## src/rtl/depth_clear_sequencer.sv

```systemverilog
// rtl/depth_clear_sequencer.sv - frame-level depth buffer clear sweep and pixel-write gate
// Optional stall perf counter: define DEPTH_CLEAR_PERF_EN.
module depth_clear_sequencer #(
   parameter int  BUFFER_WIDTH      = 160,
   parameter int  BUFFER_HEIGHT     = 120,
   parameter int  BUFFER_ADDR_WIDTH = $clog2(BUFFER_WIDTH*BUFFER_HEIGHT),
   parameter int  DRAIN_CYCLES      = 3,
   parameter type pixel_data_t      = logic [47:0]
) (
   input  logic                         clk,
   input  logic                         rst,
   input  logic                         frame_start,
   input  logic                         pix_valid,
   output logic                         pix_ready,
   input  logic [BUFFER_ADDR_WIDTH-1:0] pix_addr,
   input  pixel_data_t                  pix_data,
   output logic                         write_req,
   output logic [BUFFER_ADDR_WIDTH-1:0] write_addr,
   output pixel_data_t                  write_pixel,
   output logic                         clear_req,
   output logic [BUFFER_ADDR_WIDTH-1:0] clear_addr,
   output logic                         clear_busy,
   output logic                         clear_done,
   output logic                         frame_overrun,
   output logic [31:0]                  stall_cycles
);

   localparam int N  = BUFFER_WIDTH * BUFFER_HEIGHT;
   localparam int DW = (DRAIN_CYCLES > 1) ? $clog2(DRAIN_CYCLES) : 1;
   localparam logic [BUFFER_ADDR_WIDTH-1:0] LAST_ADDR  = BUFFER_ADDR_WIDTH'(N - 1);
   localparam logic [DW-1:0]                DRAIN_LAST = DW'(DRAIN_CYCLES - 1);

   typedef enum logic [1:0] {
      ST_IDLE,
      ST_DRAIN,
      ST_CLEAR
   } state_t;

   state_t                         state_q, state_d;
   logic [DW-1:0]                  drain_cnt_q, drain_cnt_d;
   logic [BUFFER_ADDR_WIDTH-1:0]   clear_cnt_q, clear_cnt_d;
   logic                           pending_q, pending_d;
   logic                           clear_req_q, clear_req_d;
   logic                           clear_done_q, clear_done_d;
   logic                           overrun_q, overrun_d;
   logic                           clear_busy_q;
   logic                           write_req_q;
   logic [BUFFER_ADDR_WIDTH-1:0]   write_addr_q;
   pixel_data_t                    write_pixel_q;
   logic                           accept;

   assign pix_ready = (state_q == ST_IDLE);
   assign accept    = pix_valid && pix_ready;

   always_comb begin
      state_d      = state_q;
      drain_cnt_d  = drain_cnt_q;
      clear_cnt_d  = clear_cnt_q;
      pending_d    = pending_q;
      clear_req_d  = 1'b0;
      clear_done_d = 1'b0;
      overrun_d    = 1'b0;
      case (state_q)
         ST_IDLE: begin
            if (frame_start) begin
               state_d     = ST_DRAIN;
               drain_cnt_d = '0;
            end
         end
         ST_DRAIN: begin
            if (frame_start) begin
               if (pending_q) overrun_d = 1'b1;
               else           pending_d = 1'b1;
            end
            if (drain_cnt_q == DRAIN_LAST) begin
               state_d     = ST_CLEAR;
               clear_cnt_d = '0;
               clear_req_d = 1'b1;
            end else begin
               drain_cnt_d = drain_cnt_q + DW'(1);
            end
         end
         ST_CLEAR: begin
            // clear_done_q marks the trailing cycle after the last address
            if (clear_done_q) begin
               overrun_d   = frame_start && pending_q;
               pending_d   = 1'b0;
               drain_cnt_d = '0;
               state_d     = (pending_q || frame_start) ? ST_DRAIN : ST_IDLE;
            end else begin
               if (frame_start) begin
                  if (pending_q) overrun_d = 1'b1;
                  else           pending_d = 1'b1;
               end
               if (clear_cnt_q == LAST_ADDR) begin
                  clear_done_d = 1'b1;
               end else begin
                  clear_cnt_d = clear_cnt_q + BUFFER_ADDR_WIDTH'(1);
                  clear_req_d = 1'b1;
               end
            end
         end
         default: state_d = ST_DRAIN;
      endcase
   end

   always_ff @(posedge clk or posedge rst) begin
      if (rst) begin
         state_q      <= ST_DRAIN;
         drain_cnt_q  <= '0;
         clear_cnt_q  <= '0;
         pending_q    <= 1'b0;
         clear_req_q  <= 1'b0;
         clear_done_q <= 1'b0;
         overrun_q    <= 1'b0;
         clear_busy_q <= 1'b0;
      end else begin
         state_q      <= state_d;
         drain_cnt_q  <= drain_cnt_d;
         clear_cnt_q  <= clear_cnt_d;
         pending_q    <= pending_d;
         clear_req_q  <= clear_req_d;
         clear_done_q <= clear_done_d;
         overrun_q    <= overrun_d;
         clear_busy_q <= (state_d != ST_IDLE);
      end
   end

   always_ff @(posedge clk or posedge rst) begin
      if (rst) begin
         write_req_q   <= 1'b0;
         write_addr_q  <= '0;
         write_pixel_q <= '0;
      end else begin
         write_req_q <= accept;
         if (accept) begin
            write_addr_q  <= pix_addr;
            write_pixel_q <= pix_data;
         end
      end
   end

   assign write_req     = write_req_q;
   assign write_addr    = write_addr_q;
   assign write_pixel   = write_pixel_q;
   assign clear_req     = clear_req_q;
   assign clear_addr    = clear_cnt_q;
   assign clear_busy    = clear_busy_q;
   assign clear_done    = clear_done_q;
   assign frame_overrun = overrun_q;

`ifdef DEPTH_CLEAR_PERF_EN
   logic [31:0] stall_q;

   always_ff @(posedge clk or posedge rst) begin
      if (rst) begin
         stall_q <= '0;
      end else if (pix_valid && !pix_ready && (stall_q != 32'hFFFF_FFFF)) begin
         stall_q <= stall_q + 32'd1;
      end
   end

   assign stall_cycles = stall_q;
`else
   assign stall_cycles = 32'd0;
`endif

endmodule

```

## config.mk

```make
export PLATFORM = asap7
export DESIGN_NAME = depth_clear_sequencer
export DESIGN_NICKNAME = d
export VERILOG_FILES = /design/src/rtl/depth_clear_sequencer.sv
export SDC_FILE = /design/constraint.sdc
export NUM_CORES = 1
export LEC_CHECK = 0
export ABC_AREA = 1
export ABC_CLOCK_PERIOD_IN_PS = 290
export BUFFER_PORTS_ARGS = -buffer_cell BUFx2_ASAP7_75t_R
export CORE_MARGIN = 0.5
export CORE_UTILIZATION = 52
export CORNER = BC
export DETAILED_ROUTE_END_ITERATION = 10
export PLACE_DENSITY = 0.83
export SETUP_SLACK_MARGIN = 50.0
export SLEW_MARGIN = 20
export SYNTH_ARGS = -nofsm -noshare
export SYNTH_HDL_FRONTEND = slang
export SYNTH_SLANG_ARGS = --single-unit
export TNS_END_PERCENT = 1
```

## constraint.sdc

```tcl
# times in ps, capacitances in fF
create_clock -name clk -period 290 [get_ports clk]
set_input_delay 0 -clock clk [delete_from_list [all_inputs] [get_ports clk]]
set_output_delay 0 -clock clk [all_outputs]
set_load 5 [all_outputs]
```

=== Word-level counts from Yosys, hierarchy flattened ===
Index checks and enable logic that the tools add are counted.

* Register bits: 88
* Output and inout port bits: 116
* Logic and storage cells: 59

* Add/sub/neg operators: 2
* Equality and inequality tests: 10
* Multiplexer cells: 27
* Reduce and logical (&&, ||, !) cells: 9

{| class="wikitable"
|+ Operators with widths
! kind !! number
|-
| 15-bit 2-to-1 mux || 3
|-
| 15-bit one-hot mux with 2 select lines || 1
|-
| 15-bit by 1-bit adder with 15-bit output, second input constant || 1
|-
| 15-bit == test, second input constant || 1
|-
| 1-bit 2-to-1 mux || 12
|-
| 2-bit 2-to-1 mux || 6
|-
| 2-bit != test, second input constant || 6
|-
| 2-bit one-hot mux with 3 select lines || 2
|-
| 4-bit AND reduction || 2
|-
| 1-bit one-hot mux with 2 select lines || 3
|-
| 2-bit == test, second input constant || 2
|-
| 2-bit nonzero test || 2
|-
| 3-bit nonzero test || 1
|-
| 2-bit by 1-bit adder with 2-bit output, second input constant || 1
|-
| 2-bit by 1-bit == test with 1-bit output, second input constant || 1
|-
| 1-bit logical AND || 2
|-
| 2-bit zero test || 1
|-
| 1-bit logical OR || 1
|}

=== Logic depth before layout (Yosys ltp) ===
Gate-level depths: netlist of run 1.

* Depth in word-level cells: 5
* Gate-level depth with buffers: 10

=== Least setup slack after synthesis of run 1 ===
OpenSTA, ideal clock, no wires.

* Path type: flip-flop to flip-flop
* Start: register clear_cnt_q[1] (netlist: clear_addr[1])
* End: register clear_cnt_q[8] (netlist: clear_addr[8])
* Arrival time: 187.7 ps
* Data required time: 274.9 ps
* Slack: 87.2 ps
* Stages on the path, launching flop included: 9
* Cell sequence: DFFASRHQNx1 -> NOR2x2 -> AND2x4 -> NAND2x1 -> OAI21x1 -> NAND2x2 -> BUFx12f -> NAND2x2 -> NAND2x2

* Longest elaborated chain between the ends: 4
* Elaborated cells on any way between the ends: 7
* Classes of those cells: add/sub: 1; eq/ne: 2; mux: 3; reduce/logical: 1

{| class="wikitable"
|+ Ends and longest elaborated chain
! what !! RTL line !! RTL
|-
| from (decl) || 41 || <nowiki>logic [BUFFER_ADDR_WIDTH-1:0] clear_cnt_q, clear_cnt_d;</nowiki>
|-
| from (signal assigned) || 120 || <nowiki>clear_cnt_q <= clear_cnt_d;</nowiki>
|-
| 15-bit by 1-bit adder with 15-bit output || 98 || <nowiki>clear_cnt_d = clear_cnt_q + BUFFER_ADDR_WIDTH'(1);</nowiki>
|-
| 15-bit 2-to-1 mux || 95 || <nowiki>if (clear_cnt_q == LAST_ADDR) begin</nowiki>
|-
| 15-bit 2-to-1 mux || 85 || <nowiki>if (clear_done_q) begin</nowiki>
|-
| 15-bit one-hot mux with 2 select lines || 63 || <nowiki>case (state_q)</nowiki>
|}

Parallel ways exist; a longest one is shown, timed or not. The select of a mux whose other input is x is not followed.
A chain may end at the register's enable or synchronous reset.

=== Worst setup path in the final report of run 1 ===
* Start: register clear_cnt_q[4] (netlist: clear_addr[4])
* End: register clear_cnt_q[5] (netlist: clear_addr[5])

Same word-level chain as after synthesis.

==> results of run 1 <==
[metrics by stage]
stage                     area [um^2]    util  hold WS, ps  setup WS (ps)
after floorplan                 72.21       -      -0.1329          59.37
after global placement          81.98  0.6562        14.73          66.37
after detailed placement        81.98  0.6562        14.84          62.24
after CTS                       96.17  0.7698       -37.16          59.99
after global routing            103.0  0.8241      -0.6414          56.37
final                           103.0  0.8241       -3.952          59.77
[worst paths after layout]
path / to / depth (start not counted) / start / slack (ps)
worst min-delay path: write_pixel[31] / 4 / rst / -4
worst max register to register: clear_addr[5] / 8 / clear_addr[4] / 60
min in group clk: write_pixel[14] / 5 / pix_data[14] / 4
worst max-delay path: clear_addr[5] / 8 / clear_addr[4] / 60
max in group asynchronous: write_addr[3] / 5 / rst / 202
worst min register to register: clear_addr[7] / 1 / clear_addr[7] / 44
[worst min-delay path, cell delays in order]
cell and delay, ps:
BUFx2 10, BUFx2 12, BUFx2 13, INVx2 39
[registers in the layout (all words and copies together), names as in the netlist]
register and flops:
write_pixel 48, clear_addr 15, write_addr 15, drain_cnt_q 2, state_q 2, clear_busy 1
clear_done 1, clear_req 1, frame_overrun 1, pending_q 1, write_req 1
[final cells by class]
cell class	count	area, um^2	area share
well taps	82	2.391	0.02322
flip-flops and latches	88	33.36	0.3240
inverters	98	4.389	0.04262
multi-input cells	255	25.08	0.2436
clock inverters	4	0.5978	0.005806
clock buffers	12	1.560	0.01515
tie cells	120	5.249	0.05098
repair buffers	413	30.34	0.2947
[power groups by stage]
| stage | clock [mW] | sequential (mW) | combinational (mW) |
|---|---|---|---|
| finish | 0.314 | 0.365 | 0.123 |
| global route | 0.329 | 0.364 | 0.127 |
| CTS | 0.314 | 0.365 | 0.0911 |
| detailed placement | 0 | 0.376 | 0.0586 |
| global placement | 0 | 0.376 | 0.0586 |
| floorplan | 0 | 0.380 | 0.0448 |
[cell usage after synthesis, drive strengths merged]
library cell and number:
AND2 6, AND3 10, AO21 66, AOI21 15
BUF 53, DFFASRHQN 88, INV 98, NAND2 33
NAND3 4, NOR2 89, NOR3 2, OA21 2
OAI21 21, OAI22 1, OR2 1, OR4 2
TIEHI 1, TIELO 1, XOR2 3
[logic make-up after synthesis]
family	count (synthesis)	share of synthesized area
other	2	0.001305
DFF	88	0.4975
AOI/OAI and AO/OA	105	0.1539
xor gates and xnor gates	3	0.007175
buffers and inverters	151	0.1289
and+or+nand+nor	147	0.2111
[timing repair]
item                       in CTS  in global routing
hold endpoints to repair      108                104
setup endpoints to repair       0                  1
setup buffers                   0                  2
gates resized for setup         0                  0
hold buffers                  165                 90
[metal layers]
metal / share of wire / global-route usage / vias to the layer above
M3: 0.53 / 0.2870 / 803
M4: 0.16 / 0.03894 / 133
M2: 0.27 / 0.2749 / 3372
M1: - / - / 2322
M5: 0.048 / 0.03754 / 2
M6: 0 / 0 / 0
M7: 0 / 0 / -
==> flow_metrics.tcl, run 1 <==
set metrics [dict create \
    status "finished, violations left" \
    failed_checks "negative hold slack" \
    worstPathMaxFanout 11 \
    crit_family "simple AND/OR/NAND/NOR gates" \
    core_area_um2 124.9 \
    nets 1052 \
    min_period_ps 230.2 \
    crit_type "register to register" \
    rsz0062_at_grt "no" \
    place_inst 799 \
    initial_utilization 0.5367 \
    grt_pass1_vias 5498 \
    maxCapViolCount 0 \
    boundaryPins 183 \
    fmax_mhz 4343 \
    wl_m4_um 335 \
    p_leak_nw 64.52 \
    power.share.clock 0.392 \
    internal-power_mw 0.5705 \
    seq_power_share 0.455 \
    fin_skew_ps 3.340 \
    end_kind "register" \
    drt_first_iter_violations 148 \
    start_kind "register" \
    yosysWarnings 1 \
    antenna_cells 0 \
    die_h_um 12.36 \
    switchingPower_mw 0.2314 \
    slew-limit-headroom 0.5463 \
    first_pass_iters 4 \
    worst_hold_slack_ps -3.952 \
    synth.area.top_cells "DFFASRHQNx1 (50%), NOR2x1 (11%), AO21x1 (8.6%)" \
    fill_cells 451 \
    chipWidth_um 12.36 \
    overflow 0 \
    vias 6632 \
    clock_latency_ps 49 \
    synth_top_area_cell "DFFASRHQNx1" \
    cp_slowest_stage_delay_ps 66 \
    setup_viol 0 \
    grt_usage 0.1304 \
    hold_violations 7 \
    ir_drop_uv 5863 \
    yosys.area.top_type_share 0.4975 \
    drt-m2-wl_um 578 \
    place_congestion 0.5194 \
    clkTransAtPathRegs_ps 20 \
    wl_per_cell_um 2.003 \
    path_cells "NOR2x2 > NAND2x2 > INVx2 > NAND2x1 > OAI21x1 > NAND2x2 > NAND2x1 > NAND2x1" \
    grt_max_degree 42 \
    grt_pass1_wl_um 2554 \
    yosysSeqAreaShare 0.4975 \
    hold_class "input pin to asynchronous set/reset pin" \
    synth_area_um2 67.05 \
    htreeDepth 3 \
    fin_crit_sh 0.7939 \
    drcViolationCount 0 \
    hpwl_um 970.3 \
    required_ps 325 \
    synthDistinctLibCells 30 \
    p_total_mw 0.8020 \
    comb_power_share 0.153 \
    cp.buffers_inverters 1 \
    cts_tree "done" \
    synth_area_per_cell_um2 0.1352 \
    num_rows 41 \
    final_common_cell "BUFx2" \
    numPortBuffers 150 \
    root_buffer "BUFx4" \
    syn_inst 496 \
    cp_slowest_cell "DFFASRHQNx1" \
    totalWireLength_um 2147 \
    viasPerCell 6.187 \
    crit_top_cell "NAND2x1" \
    mostFrequentLayoutCells "BUFx2 (405), INVx1 (94), DFFASRHQNx1 (88), TIEHIx1 (88), NOR2x1 (83)" \
    worst_slew_pin_slew_ps 145.2 \
    clkSinkCount 88 \
    final_cells 1072 \
    finalMaxSlewViolations 0 \
    setup_tns_ps 0 \
    synth-seq-cells 88 \
    p_per_area_nw_per_um2 7789 \
    cts_buffer_depth 2 \
    area_growth_pct 53.56 \
    final_antenna_net_count 0 \
    drive_gt1_frac 0.4646 \
    netSwitchingFraction 0.2886 \
    cts_inserted_buffers 9 \
    wl_m3_um 1128 \
    cp.arrival_ps 266 \
    fp.dieArea_um2 152.6 \
]
(Power assumes the default switching activity.)
==> inputs of run 2 (changes only) <==
--- a/config.mk
+++ b/config.mk
@@ -6,13 +6,13 @@
 export NUM_CORES = 1
 export LEC_CHECK = 0
 export ABC_AREA = 1
-export ABC_CLOCK_PERIOD_IN_PS = 290
+export ABC_CLOCK_PERIOD_IN_PS = 200
 export BUFFER_PORTS_ARGS = -buffer_cell BUFx2_ASAP7_75t_R
 export CORE_MARGIN = 0.5
-export CORE_UTILIZATION = 52
+export CORE_UTILIZATION = 47
 export CORNER = BC
 export DETAILED_ROUTE_END_ITERATION = 10
-export PLACE_DENSITY = 0.83
+export PLACE_DENSITY = 0.79
 export SETUP_SLACK_MARGIN = 50.0
 export SLEW_MARGIN = 20
 export SYNTH_ARGS = -nofsm -noshare
==> constraint.sdc (replaced) <==
# times in ps, capacitances in fF
create_clock -name clk -period 200 [get_ports clk]
set_input_delay 0 -clock clk [delete_from_list [all_inputs] [get_ports clk]]
set_output_delay 0 -clock clk [all_outputs]
set_load 5 [all_outputs]
==> run 2 against run 1 <==
Net effect:
- the run now ends clean
- combinational power grew 71%
- worst setup slack worse by 31 ps
- critical path depth down 4
- count of clock-buffer cells in the layout did not move
- critical endpoint is now write_pixel[14]
- largest cell class is now buffers
- largest power group unchanged
==> flow_metrics.tcl, run 2 (synthesized netlist as in run 1, its figures left out) <==
set metrics [dict create \
    status "completed" \
    cp.buffers_inverters 2 \
    final_util 0.7726 \
    cp_slowest_stage_delay_ps 55 \
    fmax_mhz 5842 \
    rsz0062_at_grt "yes" \
    cts_inserted_buffers 9 \
    grt_max_degree 46 \
    clkTransAtPathRegs_ps 19 \
    htreeDepth 3 \
    area_growth_pct 62.62 \
    ir_drop_uv 4896 \
    core_area_um2 141.1 \
    antenna_cells 0 \
    fin_skew_ps 2.748 \
    initial_utilization 0.4751 \
    cp.arrival_ps 207 \
    clkSinkCount 88 \
    p_per_area_nw_per_um2 10400 \
    die_h_um 12.94 \
    path_cells "BUFx3 > AND3x2 > BUFx4f > AO21x1" \
    fp.dieArea_um2 167.5 \
    place_congestion 0.5626 \
    hpwl_um 1006 \
    first_pass_iters 6 \
    crit_family "flip-flops" \
    worstPathMaxFanout 12 \
    drcViolationCount 0 \
    overflow 0 \
    drt_first_iter_violations 129 \
    cts_buffer_depth 2 \
    grt_pass1_vias 5878 \
    boundaryPins 183 \
    drive_gt1_frac 0.5014 \
    setup_viol 0 \
    vias 6865 \
    mostFrequentLayoutCells "BUFx2 (414), INVx1 (90), DFFASRHQNx1 (88), TIEHIx1 (88), NOR2x1 (81)" \
    p_total_mw 1.134 \
    crit_type "register to register" \
    final_common_cell "BUFx2" \
    viasPerCell 6.070 \
    min_period_ps 171.2 \
    start_kind "register" \
    cts_tree "done" \
    cp_slowest_cell "DFFASRHQNx1" \
    slew-limit-headroom 0.7745 \
    num_rows 44 \
    root_buffer "BUFx4" \
    end_kind "register" \
    totalWireLength_um 2219 \
    hold_class "input pin to register" \
    p_leak_nw 69.30 \
    chipWidth_um 12.94 \
    r2r_slack_ps 29 \
    fin_crit_sh 0.8558 \
    numPortBuffers 150 \
    wl_per_cell_um 1.962 \
    largest_reg_flops 48 \
    worst_slew_pin_slew_ps 72.18 \
    maxCapViolCount 0 \
    grt_pass1_wl_um 2756 \
    clock_latency_ps 48 \
    finalMaxSlewViolations 0 \
    final_antenna_net_count 0 \
    grt_usage 0.1309 \
    worst_hold_slack_ps 2.808 \
    nets 1105 \
    hold_violations 0 \
    required_ps 236 \
]
## run 2: cell count changes in the layout (fill, tap and decap cells not counted), moves of 3 or more
cell and change:
BUFx3 +31, BUFx6f +3, INVx2 +5, NAND2x2 +3, INVx1 -4, BUFx4f +3
BUFx2 +9, BUFx12f +5
## run 2: repair_timing
action | 4_1_cts | 5_1_grt
cloned | 3 | 3
endpoints found under the setup margin | 96 | 100
setup buffers | 25 | 1
endpoints found under the hold margin | 90 | 45
resized for setup | 23 | 4
hold buffers | 174 | 88
pin swaps | 19 | 5
## run 2: through the flow
step                std cells  setup slack (ps)  setup TNS [ps]  area (um^2)
global route             1131             25.01               0        109.0
detailed placement        821             5.307               0        83.85
finish                   1131             28.84               0        109.0
CTS                      1039             31.91               0        102.1
floorplan                 614            -2.766          -4.122        72.23
global placement          821             8.110               0        83.85
## run 2: layer usage
metal | GRT usage | routed length [um]
M2 | 0.2714 | 590
M3 | 0.2916 | 1184
M4 | 0.02990 | 324
M5 | 0.04128 | 120
M6 | 0 | 0
M7 | 0 | 0
## run 2: path summary, 6_finish.rpt
kind / start / to / cells after the start
max: state_q[1] / write_pixel[14] / 4
min reg2reg: drain_cnt_q[1] / drain_cnt_q[1] / 1
min: pix_data[31] / write_pixel[31] / 5
max reg2reg: state_q[1] / write_pixel[14] / 4
min in group asynchronous: rst / state_q[0] / 7
max in group asynchronous: rst / state_q[1] / 8
## run 2: layout make-up
cell class / count / area, um^2
Tap cell: 88 / 2.566
Clock buffer: 12 / 1.239
Inverter: 98 / 4.476
Timing Repair inverter: 1 / 0.05832
Fill cell: 530 / 32.09
Multi-Input combinational cell: 258 / 26.08
Sequential cell: 88 / 33.36
Clock inverter: 4 / 0.3499
Tie cell: 120 / 5.249
Timing Repair Buffer: 462 / 35.66
## run 2: worst reg2reg max path, stage delays in order, from the launching register on
cell,delay [ps]
DFFASRHQNx1,55
BUFx3,23
AND3x2,35
BUFx4f,26
AO21x1,20
## run 2: power breakdown
group	leakage, nW	internal [mW]	total, mW	switching, mW
registers	11.0	0.528	0.528	0.000105
logic	57.1	0.109	0.210	0.101
clock network	1.19	0.156	0.396	0.240
==> inputs of run 3 (changes only) <==
--- a/config.mk
+++ b/config.mk
@@ -12,6 +12,7 @@
 export CORE_UTILIZATION = 47
 export CORNER = BC
 export DETAILED_ROUTE_END_ITERATION = 10
+export MAX_ROUTING_LAYER = M5
 export PLACE_DENSITY = 0.79
 export SETUP_SLACK_MARGIN = 50.0
 export SLEW_MARGIN = 20
==> run 3 against run 2 <==
Net effect:
- cell count increased by 0.27%
- worst hold slack got worse by 1.1 ps
- power shrank 0.13%
- die area unchanged
- worst setup slack lost 7.0 ps
- register-to-register slack worse by 7 ps
- combinational power is essentially flat
- clock power barely moved
- clock skew grew 0.95 ps
- sequential power hardly changed
- highest routed layer unchanged
==> flow_metrics.tcl, run 3 (synthesized netlist as in run 1, its figures left out) <==
set metrics [dict create \
    hold_start "pix_data[43]" \
    cp_slowest_cell "DFFASRHQNx1" \
    wl_m4_um 319 \
    totalWireLength_um 2233 \
    place_inst 822 \
    crit_type "register to register" \
    grt_usage 0.1709 \
    boundaryPins 183 \
    required_ps 235 \
    initial_utilization 0.4751 \
    nets 1108 \
    min_period_ps 178.2 \
    cp_slowest_stage_delay_ps 49 \
    fp.dieArea_um2 167.5 \
    grt_max_degree 46 \
    slew-limit-headroom 0.7850 \
    status "completed" \
    overflow 0 \
    viasPerCell 6.022 \
    core_area_um2 141.1 \
    r2r.worst_path.cells 6 \
    drt-m2-wl_um 618 \
    largest_reg_flops 48 \
    clkSinkCount 88 \
    hold_class "input pin to register" \
    clock_latency_ps 49 \
    hold_end "write_pixel[43]" \
    final_cells 1134 \
    grt_pass1_wl_um 2762 \
    clkTransAtPathRegs_ps 21 \
    first_pass_iters 4 \
    regToRegEndpoint "write_addr[2]" \
    cts_buffer_depth 2 \
    fmax_mhz 5613 \
    cp.arrival_ps 213 \
    fin_skew_ps 3.698 \
    hpwl_um 1003 \
    startpoint "state_q[0]" \
    cts_tree "done" \
    drive_gt1_frac 0.5000 \
    cts_inserted_buffers 9 \
    hold_violations 0 \
    root_buffer "BUFx4" \
    ir_drop_uv 4061 \
    area_growth_pct 62.82 \
    end_kind "register" \
    fin_crit_sh 0.8908 \
    crit_top_cell "BUFx4f" \
    wl_per_cell_um 1.969 \
    finalMaxSlewViolations 0 \
    maxCapViolCount 0 \
    start_kind "register" \
    numPortBuffers 150 \
    p_per_area_nw_per_um2 10380 \
    htreeDepth 3 \
    rsz0062_at_grt "yes" \
    vias 6829 \
    worst_slew_pin_slew_ps 68.81 \
    final_antenna_net_count 0 \
    mostFrequentLayoutCells "BUFx2 (413), INVx1 (92), DFFASRHQNx1 (88), TIEHIx1 (88), NOR2x1 (80)" \
    antenna_cells 0 \
    drt_first_iter_violations 121 \
    setup_viol 0 \
    chipWidth_um 12.94 \
    holdPathStages 5 \
    path_cells "BUFx3 > BUFx4f > AND3x4 > BUFx4f > NOR2x1 > AO21x1" \
    fill_cells 520 \
    worstPathMaxFanout 8 \
    num_rows 44 \
    wl_m3_um 1188 \
    r2r_slack_ps 22 \
    worst_hold_slack_ps 1.709 \
    p_leak_nw 69.31 \
    grt_pass1_vias 5864 \
    place_congestion 0.6096 \
    drcViolationCount 0 \
    r2r-start "state_q[0]" \
    die_h_um 12.94 \
    final_common_cell "BUFx2" \
]
run 3: cell count changes in the layout (fill, tap and decap cells not counted), sizes merged:
cell / before / now
BUF: 474 / 477
run 3: through the flow:
stage | area (um^2) | setup slack [ps] | setup TNS (ps) | util | total power, mW
final | 109.2 | 21.84 | 0 | 0.7736 | 1.133
after global routing | 109.2 | 19.95 | 0 | 0.7736 | 1.162
after CTS | 102.4 | 29.92 | 0 | 0.7258 | 1.085
after detailed placement | 83.94 | 5.894 | 0 | 0.5947 | 0.6311
after global placement | 83.94 | 8.129 | 0 | 0.5947 | 0.6310
after floorplan | 72.23 | -2.766 | -4.122 | - | 0.6125
run 3: critical path, delay by kind of cell (launching register included):
family,cells,cell delay (ps)
compound gates,1,15
buf+inv,3,58
flops,1,49
simple gates,2,37
run 3: layout make-up:
type,instances,area [um^2],area share
Tie cell,120,5.249,0.04808
Timing Repair Buffer,465,36.09,0.3305
Sequential cell,88,33.36,0.3056
Clock inverter,4,0.3499,0.003205
Clock buffer,12,1.239,0.01135
Timing Repair inverter,1,0.05832,0.0005342
Tap cell,88,2.566,0.02350
Inverter,98,4.447,0.04073
Multi-Input combinational cell,258,25.82,0.2365
run 3: how the worst max path moves through the flow:
| stage | end | cells past startpoint | slack (ps) |
|---|---|---|---|
| finish | write_addr[2] | 6 | 22 |
| global route | write_addr[2] | 6 | 20 |
| CTS | clear_addr[8] | 9 | 30 |
| detailed placement | clear_addr[11] | 7 | 6 |
| global placement | clear_addr[11] | 7 | 8 |
| floorplan | clear_addr[8] | 8 | -3 |
run 3: timing repair:
item / in CTS / in global routing
setup buffers: 23 / 1
setup endpoints to repair: 93 / 99
pin swaps: 13 / 2
hold buffers: 176 / 86
gates cloned: 8 / 2
hold endpoints to repair: 91 / 44
resized for setup: 27 / 6
run 3: report_power, final:
part / total, mW / internal, mW / switching (mW)
Clock: 0.394 / 0.156 / 0.238
Sequential: 0.528 / 0.528 / 0.000106
Combinational: 0.210 / 0.109 / 0.101
Total: 1.13 / 0.794 / 0.339
run 3: layer usage:
metal | vias to the layer above | part of all wire | track usage
M1 | 2439 | - | -
M3 | 758 | 0.53 | 0.2963
M7 | - | 0 | -
M2 | 3496 | 0.28 | 0.2631
M5 | 0 | 0.047 | 0.04103
M6 | 0 | 0 | -
M4 | 136 | 0.14 | 0.03714
